`src/rtl/traffic_pkg.sv`:
```
// Shared state encodings and lamp decode for the two-road traffic sequencer.
// Lamp vectors are ordered {g1,y1,r1,g2,y2,r2,d}.
package traffic_pkg;

  typedef logic [2:0] state_t;

  localparam state_t ALLRED_A = 3'd0;
  localparam state_t GREEN1   = 3'd1;
  localparam state_t YELLOW1  = 3'd2;
  localparam state_t ALLRED_B = 3'd3;
  localparam state_t GREEN2   = 3'd4;
  localparam state_t YELLOW2  = 3'd5;

  localparam logic [6:0] L_ALLRED_A = 7'b0010011;
  localparam logic [6:0] L_GREEN1   = 7'b1000011;
  localparam logic [6:0] L_YELLOW1  = 7'b0100010;
  localparam logic [6:0] L_ALLRED_B = 7'b0010010;
  localparam logic [6:0] L_GREEN2   = 7'b0011000;
  localparam logic [6:0] L_YELLOW2  = 7'b0010101;

  function automatic logic [6:0] state_lights(state_t s);
    logic [6:0] l;
    case (s)
      GREEN1:   l = L_GREEN1;
      YELLOW1:  l = L_YELLOW1;
      ALLRED_B: l = L_ALLRED_B;
      GREEN2:   l = L_GREEN2;
      YELLOW2:  l = L_YELLOW2;
      default:  l = L_ALLRED_A;
    endcase
    return l;
  endfunction

  function automatic state_t next_state(state_t s);
    state_t n;
    case (s)
      ALLRED_A: n = GREEN1;
      GREEN1:   n = YELLOW1;
      YELLOW1:  n = ALLRED_B;
      ALLRED_B: n = GREEN2;
      GREEN2:   n = YELLOW2;
      default:  n = ALLRED_A;
    endcase
    return n;
  endfunction

endpackage

```
`src/rtl/traffic_seq_tick.sv`:
```
// Phase-timing prescaler: tick is high for one enabled cycle out of CLK_DIV.
// The count freezes while en is low and resumes where it stopped.
module traffic_tick #(
  parameter int CLK_DIV = 4
) (
  input  logic clk,
  input  logic rst,
  input  logic en,
  output logic tick
);

  localparam int CW = $clog2(CLK_DIV + 1);

  logic [CW-1:0] cnt_q, cnt_d;
  logic          wrap;

  assign wrap = (cnt_q == CW'(CLK_DIV - 1));
  assign tick = en & wrap;

  always_comb begin
    cnt_d = cnt_q;
    if (en) begin
      cnt_d = wrap ? '0 : cnt_q + CW'(1);
    end
  end

  always_ff @(posedge clk or posedge rst) begin
    if (rst) cnt_q <= '0;
    else     cnt_q <= cnt_d;
  end

endmodule

```
`src/rtl/traffic_seq.sv`:
```
// Two-road traffic-light sequencer: FSM, dwell counter and side-road request
// latch. Lamps, direction flag and phase strobe are all registered.
module traffic_seq
  import traffic_pkg::*;
#(
  parameter int CLK_DIV  = 4,
  parameter int T_GREEN  = 5,
  parameter int T_YELLOW = 2,
  parameter int T_ALLRED = 1
) (
  input  logic clk,
  input  logic rst,
  input  logic en,
  input  logic car2,
  output logic g1,
  output logic y1,
  output logic r1,
  output logic g2,
  output logic y2,
  output logic r2,
  output logic d,
  output logic phase_strobe
);

  localparam int TGY  = (T_GREEN > T_YELLOW) ? T_GREEN : T_YELLOW;
  localparam int TMAX = (TGY > T_ALLRED) ? TGY : T_ALLRED;
  localparam int DW   = $clog2(TMAX + 1);

  logic          tick;
  state_t        state_q, state_d;
  logic [DW-1:0] dwell_q, dwell_d, dwell_last;
  logic          req_q, req_d;
  logic [6:0]    lights_q, lights_d;
  logic          strobe_q, strobe_d;
  logic          legal;

  traffic_tick #(
    .CLK_DIV(CLK_DIV)
  ) u_tick (
    .clk (clk),
    .rst (rst),
    .en  (en),
    .tick(tick)
  );

  always_comb begin
    dwell_last = '0;
    case (state_q)
      GREEN1, GREEN2:   dwell_last = DW'(T_GREEN - 1);
      YELLOW1, YELLOW2: dwell_last = DW'(T_YELLOW - 1);
      default:          dwell_last = DW'(T_ALLRED - 1);
    endcase
  end

  assign legal = (state_q <= YELLOW2);

  always_comb begin
    state_d = state_q;
    dwell_d = dwell_q;
    req_d   = req_q;
    if (!legal) begin
      state_d = ALLRED_A;
      dwell_d = '0;
    end else if (tick) begin
      if (dwell_q == dwell_last) begin
        // road 1 rests on green, dwell saturated, until a request shows up
        if (state_q != GREEN1 || req_q || car2) begin
          state_d = next_state(state_q);
          dwell_d = '0;
        end
      end else begin
        dwell_d = dwell_q + DW'(1);
      end
    end
    if (en && car2 && state_q != GREEN2) req_d = 1'b1;
    if (state_d == GREEN2 && state_q != GREEN2) req_d = 1'b0;
  end

  assign lights_d = state_lights(state_d);
  assign strobe_d = (state_d != state_q);

  always_ff @(posedge clk or posedge rst) begin
    if (rst) begin
      state_q  <= ALLRED_A;
      dwell_q  <= '0;
      req_q    <= 1'b0;
      lights_q <= L_ALLRED_A;
      strobe_q <= 1'b0;
    end else begin
      state_q  <= state_d;
      dwell_q  <= dwell_d;
      req_q    <= req_d;
      lights_q <= lights_d;
      strobe_q <= strobe_d;
    end
  end

  assign {g1, y1, r1, g2, y2, r2, d} = lights_q;
  assign phase_strobe = strobe_q;

endmodule

```
`config.mk`:
```
export PLATFORM = asap7
export DESIGN_NAME = traffic_seq
export DESIGN_NICKNAME = d
export VERILOG_FILES = /design/src/rtl/traffic_pkg.sv /design/src/rtl/traffic_seq_tick.sv /design/src/rtl/traffic_seq.sv
export SDC_FILE = /design/constraint.sdc
export NUM_CORES = 1
export LEC_CHECK = 0
export BUFFER_PORTS_ARGS = -buffer_cell BUFx3_ASAP7_75t_R
export CAP_MARGIN = 20
export CELL_PAD_IN_SITES_DETAIL_PLACEMENT = 1
export CELL_PAD_IN_SITES_GLOBAL_PLACEMENT = 1
export CORE_MARGIN = 1.2
export CORE_UTILIZATION = 40
export CORNER = BC
export CTS_CLUSTER_SIZE = 24
export DETAILED_ROUTE_END_ITERATION = 8
export PLACE_DENSITY_LB_ADDON = 0.1
export SLEW_MARGIN = 20
export SYNTH_ARGS = -nofsm -noshare
export SYNTH_HDL_FRONTEND = slang
export SYNTH_SLANG_ARGS = --single-unit
```
`constraint.sdc`:
```
# times in ps, capacitances in fF
create_clock -name clk -period 361 [get_ports clk]
set_input_delay 36.1 -clock clk [delete_from_list [all_inputs] [get_ports clk]]
set_output_delay 36.1 -clock clk [all_outputs]
set_load 5 [all_outputs]
```
Word level (Yosys, flattened, before mapping)
Index checks and enable logic that the tools add are counted.

Flip-flop bits (word level): 18. Output and inout port bits: 8. Logic and storage cells: 51. Bits of input ports: 4.

Reductions and logical operators: 10. Order comparisons: 1. $add $sub $neg: 2. Mux-type cells: 14. Bitwise operators: 1. Eq/ne operators: 17.

Operators by type and width (number): 7-bit one-hot mux with 5 select lines (1); 3-bit two-way mux (9); 3-bit by 2-bit equality test with 1-bit output (second input constant) (5); 3-bit one-hot mux with 5 select lines (1); 3-bit equality test (second input constant) (4); 3-bit by 1-bit adder with 3-bit output (second input constant) (2); 3-bit by 1-bit equality test with 1-bit output (second input constant) (2); 3-bit one-hot mux with 2 select lines (1); 2-bit OR reduction (2); 3-bit equality test (1); 3-bit <= comparator (second input constant) (1); 1-bit logical AND (3); 3-bit zero test (1); 3-bit by 1-bit inequality test with 1-bit output (second input constant) (1); 3-bit by 2-bit inequality test with 1-bit output (second input constant) (1); 3-bit inequality test (1); 3-bit inequality test (second input constant) (1); 1-bit logical OR (2); 1-bit two-way mux (2); 2-bit inequality test (second input constant) (1); 2-bit AND reduction (1); 2-bit nonzero test (1); 1-bit AND (1).

Longest topological paths before layout
Gate-level depths: netlist of run 1.

Depth in word-level cells: 10. Depth in mapped cells: 7. Mapped depth without buffers: 6.

By module
From an unflattened synthesis of run 1, not the netlist that was laid out.

Cell total of the unflattened synthesis: 101. Area, all modules: 14.828 µm².

By module, submodules not included: traffic_seq (cells each 88, times used 1, area each 12.626 µm², seq. area each 5.686 µm²); traffic_tick (cells each 13, times used 1, area each 2.202 µm², seq. area each 1.137 µm²).

Worst setup path after synthesis of run 1
No wires, ideal clock.

Kind: reg2reg. Start point: register dwell_q[1]. End point: register lights_q[6]. Clock period less this slack: 206.2 ps. Data arrival time: 191.4 ps. Required time: 346.2 ps. Cell stages (with the launch flop): 7. Library setup time: 14.8 ps. Path buffers: 0. Setup slack: 154.8 ps. Path through: DFFASRHQNx1 AND2x2 AND5x1 OA31x2 OA21x2 XNOR2x1 AND3x2.

Longest elaborated chain between the ends: 6. Elaborated cells between the ends (all ways): 10. Classes of those cells: 6 x eq/ne; 4 x mux.

Ends and longest elaborated chain: start, declared (line traffic_seq.sv:31) `logic [DW-1:0] dwell_q, dwell_d, dwell_last;`; start signal, assigned (line traffic_seq.sv:91) `dwell_q <= dwell_d;`; 3-bit equality test (*) (line traffic_seq.sv:65) `if (dwell_q == dwell_last) begin`; 3-bit two-way mux (*) (line traffic_seq.sv:65); 3-bit two-way mux (*) (line traffic_seq.sv:64) `end else if (tick) begin`; 3-bit two-way mux (*) (line traffic_seq.sv:61) `if (!legal) begin`; 3-bit equality test (tied with other cells) (line traffic_pkg.sv:23) `case (s)`; 7-bit one-hot mux with 5 select lines (*) (line traffic_pkg.sv:23); net lights_d[6] (line traffic_seq.sv:33) `logic [6:0] lights_q, lights_d;`; end signal, assigned (line traffic_seq.sv:93) `lights_q <= lights_d;`; end, declared (line traffic_seq.sv:33).

Mark *: on every way through the listed nets, which the timed path passes. The rest lies on a longest branch. A chain may end at the register's enable or synchronous reset.

Worst setup path in the final report of run 1
Start point: register state_q[0]. End point: register lights_q[6].

Longest elaborated chain between the ends: 9. Elaborated cells between the ends (all ways): 25. Classes of those cells: 1 x order compare; 12 x eq/ne; 7 x mux; 5 x reduce/logical.

Ends and longest elaborated chain: start, declared (line traffic_seq.sv:30) `state_t state_q, state_d;`; start signal, assigned (line traffic_seq.sv:90) `state_q <= state_d;`; 3-bit by 2-bit equality test with 1-bit output (tied with other cells) (line traffic_pkg.sv:36, traffic_seq.sv:48); 2-bit OR reduction / 1-bit logical OR (equally long branches) (line traffic_seq.sv:48, traffic_seq.sv:67); 3-bit one-hot mux with 2 select lines / 1-bit logical OR (equally long branches) (line traffic_seq.sv:48, traffic_seq.sv:67); 3-bit equality test / 3-bit two-way mux (equally long branches) (line traffic_seq.sv:65, traffic_seq.sv:67); 3-bit two-way mux (line traffic_seq.sv:65); 3-bit two-way mux (line traffic_seq.sv:64); 3-bit two-way mux (*) (line traffic_seq.sv:61); 3-bit equality test (tied with other cells) (line traffic_pkg.sv:23); 7-bit one-hot mux with 5 select lines (*) (line traffic_pkg.sv:23); net lights_d[6] (line traffic_seq.sv:33).

Marked as above.

==> metrics, run 1 <==
status=finished, final reports clean; setup bufs post-CTS=0; DP Wirelength=195 um; GR Overflow Total=0; register area=6.82 sq um; Num CTS Buffers=3; Final Max Slew Viols=0; hold_buf cts=0; synthesized area=14.7 sq um; fillcell total=249; fin crit share=65.2%; first-pass GRT wire length=438 um; CP delay by family, top=compound AO/OA/AOI/OAI gates; Max transition margin=63.7%; leakage power=8.98 nW; Syn Inst Count=103; gpl congestion=0.488; flop-to-flop setup slack=126 ps; post-synthesis simple-gate area fraction=21.9%; slowest CP cell=DFFASRHQNx1; RSZ-0062 raised after global routing=false; Crit Path Class=reg -> reg; initial DRC count=14; largest family of logic cells by synthesized area=simple AND/OR/NAND/NOR gates; adder-cell share of the synthesized area=0%; H-tree levels=1; share of cells above drive strength 1=31.1%; number of setup violations in the final report=0; Power, Total=0.364 mW; Fin. Hold Viols=0; Worst-path clk slew=22 ps; minimum clock period=235 ps; drt pass-1 iters=2; Die ar.=71.7 sq um; total clock sinks=18; Crit Path Max Fanout=10; Hold WS=16.4 ps; Setup crit start kind=flop; gr usage total=4.90%; Crit path buffers/inverters=1; register area share after synthesis=46.3%; final wirelength=252 um; die extent in x=8.47 um; drt wl/cell=1.45 um; starting density of the core=43.3%; clk_skew=2.42 ps; drt drc=0; Max Cap Viol=0; YS warnings=1; fraction of registers with async set/reset=100%; # diodes=0; CP arrival=257 ps; xor/xnor cell area share of the yosys netlist=5.74%; Clock Path Buffers=2; Port Buf Inserts=11; core area=34.0 sq um; Syn-to-layout area delta=20.1%; # IOs=12; Routed Antenna Nets=0; largest net degree at the start of global routing=19; Clock Latency Late Sink=33 ps; footprint of the multi-input gates=6.59 sq um; via count=957; synthesized flop and latch total=18; Hold Path Class=in -> reg; CP Capture Type=flop; drt via density=5.50; Cell Pwr Density=20600 nW/um^2; vias in the first global route=969; IR drop worst, VDD=3940 uV; number of distinct library cells after synthesis=29; nets@finish=137; Tightest Pin Transition=116 ps; Compound-Gate Fraction of Synth Area=17.1%; CTS tree=done; CP Cell Sequence=INVx2, OA211x2, OA31x2, OA21x2, XNOR2x1, AND3x2; max frequency=4250 MHz; Top FF cell, synth=DFFASRHQNx1; Crit path required time=383 ps; syn_area_per_cell=0.143 sq um; Die Y=8.47 um; setup TNS=0 ps; Root Buffer=BUFx2; Critical Path Max Stage Delay=73 ps; quantity of gates resized following cts=0; Std-Cell Rows=21; final core utilization=52.0%
==> registers in the layout, summed over array words and instances, names as in the netlist <==
| name | cells |
|---|---|
| u_tick.cnt_q | 3 |
| dwell_q | 3 |
| req_q | 1 |
| state_q | 3 |
| phase_strobe | 1 |
| lights_q | 7 |
==> final cells by class <==
type,count,share of cell area [%]
clock buffers,4,2.23
flip-flops and latches,18,38.6
multi-input cells,62,37.3
repair buffers,11,5.44
tie cells,18,4.45
inverters,19,5.11
well taps,42,6.92
==> worst min-delay path: stages <==
cell and delay, ps:
BUFx3 13, AOI21x1 8, NOR2x1 6
==> placed cells by master, fill, tap and decap left out, types with 2 or more instances in the layout <==
cell type	instances
OR3x1	2
AOI21x1	3
AND3x1	7
AND5x1	2
DFFASRHQNx1	18
OAI21x1	2
INVx3	2
AND3x2	2
BUFx2	3
OR2x2	2
XNOR2x1	2
BUFx3	11
AND2x2	6
NAND2x1	4
TIEHIx1	18
AND4x1	2
AO21x1	5
INVx1	16
OA211x2	3
NOR2x1	5
OR4x1	3
OA21x2	6
==> synth_stat cells, types with 2 or more instances <==
master / number / share of area (%)
OA211x2: 3 / 2.4
BUFx6f: 2 / 2.0
AND2x2: 6 / 3.6
OR3x1: 2 / 1.2
OAI21x1: 2 / 1.6
AND3x1: 7 / 4.2
INVx3: 2 / 0.99
XNOR2x1: 2 / 2.4
NAND2x1: 4 / 2.4
OR4x1: 3 / 2.1
AND4x1: 2 / 1.4
AOI21x1: 3 / 2.4
DFFASRHQNx1: 18 / 46
INVx1: 16 / 4.8
AO21x1: 5 / 3.0
AND3x2: 2 / 1.4
OA21x2: 6 / 4.2
OR2x2: 2 / 1.2
NOR2x1: 5 / 3.0
AND5x1: 2 / 1.6
==> power by group <==
group | total, mW | switching (mW) | internal, mW
Clock | 0.0474 | 0.0237 | 0.0237
Combinational | 0.180 | 0.0915 | 0.0882
Sequential | 0.137 | 0.0313 | 0.106
==> cell families after synthesis <==
logic type      after synthesis
simple gates                 35
compound gates               22
buf+inv                      22
flops                        18
xor+xnor                      5
other cells                   1
==> path summary, 6_finish.rpt <==
kind                                             start  depth (start not counted)                           to
min                                                 en                          3  u_tick.cnt_q[1]$_DFFE_PP0P_
max in group asynchronous                          rst                          2        lights_q[0]$_DFF_PP1_
min reg2reg                u_tick.cnt_q[2]$_DFFE_PP0P_                          1  u_tick.cnt_q[2]$_DFFE_PP0P_
max                               state_q[0]$_DFF_PP0_                          6        lights_q[6]$_DFF_PP0_
max reg2reg                       state_q[0]$_DFF_PP0_                          6        lights_q[6]$_DFF_PP0_
min in group asynchronous                          rst                          2        lights_q[5]$_DFF_PP0_
==> per-stage QoR <==
| step | worst slack (ps) | std cells | cell area, sq um |
|---|---|---|---|
| final | 126 | 174 | 17.7 |
| after global routing | 117 | 174 | 17.7 |
| after CTS | 126 | 174 | 17.7 |
| after detailed placement | 128 | 170 | 17.3 |
| after global placement | 130 | 170 | 17.3 |
| after floorplan | 155 | 120 | 15.5 |
==> metal layers <==
metal  routed length, um  vias up  track usage, %
M7                     0        -               0
M6                     0        0               0
M5                     8        0            1.87
M4                    14       11            1.43
M3                   131       24            10.3
M2                    98      546            10.4
M1                     -      376               -
No activity file was read; power rests on OpenSTA's default activity.
==> run 2, diff against run 1 <==
==> constraint.sdc (replaced) <==
# times in ps, capacitances in fF
create_clock -name clk -period 240 [get_ports clk]
set_input_delay 24 -clock clk [delete_from_list [all_inputs] [get_ports clk]]
set_output_delay 24 -clock clk [all_outputs]
set_load 5 [all_outputs]
==> run 2 against run 1 <==
Register-to-register slack got worse by 100 ps; sequential share of layout area fell by 0.93 points; count of clock-buffer cells in the layout unchanged; critical path type unchanged; critical endpoint is now lights_q[2]$_DFF_PP0_.
==> metrics, run 2 (synthesis gave the netlist of run 1 again) <==
Cell Pwr Density=31200 nW/um^2; Routed Antenna Nets=0; Crit path required time=262 ps; quantity of gates resized following cts=0; # diodes=0; # IOs=12; Final Max Slew Viols=0; routed length on M2=104 um; CP arrival=240 ps; max frequency=4590 MHz; Clock Path Buffers=2; setup TNS=0 ps; vias in the first global route=1002; starting density of the core=43.3%; clk_skew=2.93 ps; Setup crit start kind=flop; final wirelength=263 um; share of cells above drive strength 1=33.6%; gr usage total=5.26%; GR Overflow Total=0; RSZ-0062 raised after global routing=false; Num CTS Buffers=3; Die ar.=71.7 sq um; hold_buf cts=0; largest net degree at the start of global routing=19; commonest non-fill, non-tap cells in the layout=18 x DFFASRHQNx1, 18 x TIEHIx1, 16 x INVx1, 16 x BUFx3, 7 x AND3x1; H-tree levels=1; largest register by flop count=lights_q; Worst-path clk slew=23 ps; IR drop worst, VDD=4900 uV; Port Buf Inserts=11; Root Buffer=BUFx2; M4 WL=17 um; Syn-to-layout area delta=23.1%; DP Wirelength=207 um; Std-Cell Rows=21; nets@finish=142; final core utilization=53.3%; M3 WL post-DR=134 um; number of setup violations in the final report=0; leakage power=9.47 nW; drt wl/cell=1.47 um; fin crit share=90.8%; minimum clock period=218 ps; via count=966; total clock sinks=18; Largest register FFs=7; status=finished, final reports clean; core area=34.0 sq um; CP Capture Type=flop; Crit Path Max Fanout=8; die extent in x=8.47 um; gpl congestion=0.491; Crit Path Class=reg -> reg; drt via density=5.40; Tightest Pin Transition=113 ps; Max Cap Viol=0; Hold Path Class=in -> reg; highest routed layer=M5; drt drc=0; Power, Total=0.566 mW; initial DRC count=65; Die Y=8.47 um; Fin. Hold Viols=0; setup bufs post-CTS=0; drt pass-1 iters=4; Clock Latency Late Sink=34 ps; CTS tree=done; first-pass GRT wire length=461 um; Max transition margin=64.6%
-- run 2: changes by cell type in the layout (fill, tap and decap cells not counted), sizes merged --
cell,before,now
BUF,15,20
-- run 2: final cells by class --
cell class / instances / area [sq um]
Sequential cell: 18 / 6.82
Tap cell: 42 / 1.22
Inverter: 19 / 0.904
Clock buffer: 4 / 0.394
Multi-Input combinational cell: 62 / 6.59
Fill cell: 254 / 15.9
Tie cell: 18 / 0.787
Timing Repair Buffer: 16 / 1.40
-- run 2: metal layers --
metal	vias to the layer above	GRT usage, %
M5	0	2.12
M2	543	10.9
M7	-	0
M4	10	1.67
M6	0	0
M3	27	11.0
M1	386	-
-- run 2: report_power, final --
part	switching [mW]	internal (mW)
clock	0.0365	0.0357
combinational	0.154	0.146
sequential	0.0337	0.159
-- run 2: per-stage QoR --
stage | worst slack, ps | instance area [sq um] | hold slack (ps) | std cells
2_1_floorplan | 33.8 | 15.5 | 26.1 | 120
3_3_place_gp | 29.4 | 17.7 | 42.3 | 175
3_5_place_dp | 27.0 | 17.7 | 42.7 | 175
4_1_cts | 23.4 | 18.1 | 3.15 | 179
5_1_grt | 14.9 | 18.1 | 2.26 | 179
6_report | 22.1 | 18.1 | 3.32 | 179
-- run 2: worst paths after layout --
check,start,end,slack [ps],depth (start not counted)
min in group asynchronous,rst,lights_q[2]$_DFF_PP0_,12,2
worst max register to register,state_q[1]$_DFF_PP0_,lights_q[2]$_DFF_PP0_,22,6
max in group asynchronous,rst,lights_q[0]$_DFF_PP1_,182,2
worst min register to register,u_tick.cnt_q[2]$_DFFE_PP0P_,u_tick.cnt_q[2]$_DFFE_PP0P_,45,1
worst min-delay path,en,u_tick.cnt_q[1]$_DFFE_PP0P_,3,3
worst max-delay path,state_q[1]$_DFF_PP0_,lights_q[2]$_DFF_PP0_,22,6
-- run 2: critical path, cell delays in order (launching register included) --
cell and delay, ps:
DFFASRHQNx1 66, INVx3 20, OA211x2 25, OA31x2 25, OA21x2 26, XNOR2x1 21
AND3x2 22
==> run 3, diff against run 2 <==
--- a/config.mk
+++ b/config.mk
@@ -14,7 +14,7 @@
 export CORNER = BC
 export CTS_CLUSTER_SIZE = 24
 export DETAILED_ROUTE_END_ITERATION = 8
-export PLACE_DENSITY_LB_ADDON = 0.1
+export PLACE_DENSITY = 0.73
 export SLEW_MARGIN = 20
 export SYNTH_ARGS = -nofsm -noshare
 export SYNTH_HDL_FRONTEND = slang
==> run 3 against run 2 <==
Critical path depth unchanged; worst setup slack worse by 0.34 ps; total power down 2.7%; highest routed layer unchanged; fmax down 0.16%; clock power down 30%; largest cell class unchanged; first-iteration DRC count down 12%; utilization up 0.39 points; sequential share of layout area down 0.27 points; non-clock buffer count up 3; largest power group unchanged; critical endpoint unchanged; final cell count up 1.1%; count of clock-buffer cells in the layout down 1; register-to-register slack about the same.
==> metrics, run 3 (synthesis gave the netlist of run 1 again) <==
status=finished, final reports clean; flop-to-flop setup slack=22 ps; Routed Antenna Nets=0; Port Buf Inserts=11; clock network power share=9.2%; leakage power=9.64 nW; clk_skew=2.16 ps; Worst-path clk slew=21 ps; CP Capture Type=flop; setup TNS=0 ps; commonest non-fill, non-tap cells in the layout=18 x DFFASRHQNx1, 18 x TIEHIx1, 17 x BUFx3, 16 x INVx1, 7 x AND3x1; HP Start=en; Std-Cell Rows=21; # diodes=0; drt drc=0; DP Wirelength=209 um; Crit path required time=260 ps; Gate power share=55.9%; GR Overflow Total=0; drt wl/cell=1.45 um; Hold Path Class=in -> reg; gpl congestion=0.474; Syn-to-layout area delta=24.0%; RSZ-0062 raised after global routing=false; Root Buffer=BUFx2; first-pass GRT wire length=466 um; gr usage total=5.28%; Die Y=8.47 um; Tightest Pin Transition=61.9 ps; # IOs=12; H-tree levels=1; vias in the first global route=1013; largest register by flop count=lights_q; sw power=0.223 mW; Crit Path Max Fanout=8; highest routed layer=M5; drt via density=5.51; core area=34.0 sq um; minimum clock period=218 ps; IR drop worst, VDD=5500 uV; register share of total power=34.9%; quantity of gates resized following cts=0; max frequency=4580 MHz; Reg2Reg Depth=6; die extent in x=8.47 um; starting density of the core=43.3%; Fin. Hold Viols=0; CP arrival=239 ps; nets@finish=145; Final Max Slew Viols=0; Cell Pwr Density=30100 nW/um^2; largest net degree at the start of global routing=11; WHS Endpoint=u_tick.cnt_q[1]$_DFFE_PP0P_; number of setup violations in the final report=0; Largest register FFs=7; initial DRC count=57; Setup crit start kind=flop; RR Endpoint=lights_q[2]$_DFF_PP0_; Die ar.=71.7 sq um; Hold WS=5.20 ps; worst hold stages=3; drt pass-1 iters=3; Clock Latency Late Sink=33 ps; via count=998; P_int=0.327 mW; CTS tree=done; Max transition margin=80.6%; setup bufs post-CTS=0; final wirelength=263 um; M3 WL post-DR=138 um; total clock sinks=18; Crit Path Class=reg -> reg; R2R Path Start=state_q[1]$_DFF_PP0_; share of cells above drive strength 1=34.5%; Max Cap Viol=0; switch share=40.6%; Num CTS Buffers=3; Clock Path Buffers=2; routed length on M2=101 um; M4 WL=15 um; fin crit share=90.9%
## run 3: metal layers
layer	up-vias	GRT usage (%)
M1	391	-
M2	566	10.8
M3	32	11.2
M4	9	1.43
M5	0	2.49
M6	0	0
M7	-	0
## run 3: power groups by stage
stage | Combinational (mW) | Sequential [mW] | Clock [mW]
detailed placement | 0.308 | 0.195 | 0
global route | 0.323 | 0.195 | 0.0554
global placement | 0.305 | 0.195 | 0
floorplan | 0.258 | 0.187 | 0
finish | 0.308 | 0.192 | 0.0505
CTS | 0.310 | 0.192 | 0.0517
## run 3: stage by stage
stage | area (sq um) | setup slack (ps) | std cells | utilization [%] | total power [mW]
floorplan | 15.5 | 33.8 | 120 | - | 0.445
detailed placement | 18.0 | 26.7 | 177 | 52.9 | 0.504
global placement | 18.0 | 30.2 | 177 | 52.9 | 0.500
CTS | 18.3 | 22.1 | 181 | 53.7 | 0.554
finish | 18.3 | 21.8 | 181 | 53.7 | 0.550
global route | 18.3 | 16.5 | 181 | 53.7 | 0.574
## run 3: worst max path at each step
stage | startpoint | endpoint | slack, ps | cells past startpoint
finish | state_q[1]$_DFF_PP0_ | lights_q[2]$_DFF_PP0_ | 22 | 6
global route | state_q[1]$_DFF_PP0_ | lights_q[6]$_DFF_PP0_ | 17 | 6
CTS | state_q[1]$_DFF_PP0_ | lights_q[2]$_DFF_PP0_ | 22 | 6
detailed placement | state_q[1]$_DFF_PP0_ | lights_q[2]$_DFF_PP0_ | 27 | 6
global placement | state_q[1]$_DFF_PP0_ | lights_q[2]$_DFF_PP0_ | 30 | 6
floorplan | dwell_q[1]$_DFFE_PP0P_ | lights_q[6]$_DFF_PP0_ | 34 | 6
## run 3: cell type report
type	instances	area (sq um)
fillers	247	15.7
flip-flops and latches	18	6.82
multi-input cells	62	6.59
repair buffers	19	1.71
well taps	42	1.22
inverters	19	0.904
tie cells	18	0.787
clock buffers	3	0.219
## run 3: repair_timing
action | CTS | global route
hold buffers | 1 | 0
endpoints found under the setup margin | 0 | 0
hold endpoints to repair | 4 | 0
## run 3: critical path, cell delays in order, from the launching register on
cell	delay (ps)
DFFASRHQNx1	65
INVx3	20
OA211x2	25
OA31x2	25
OA21x2	27
XNOR2x1	21
AND3x2	22
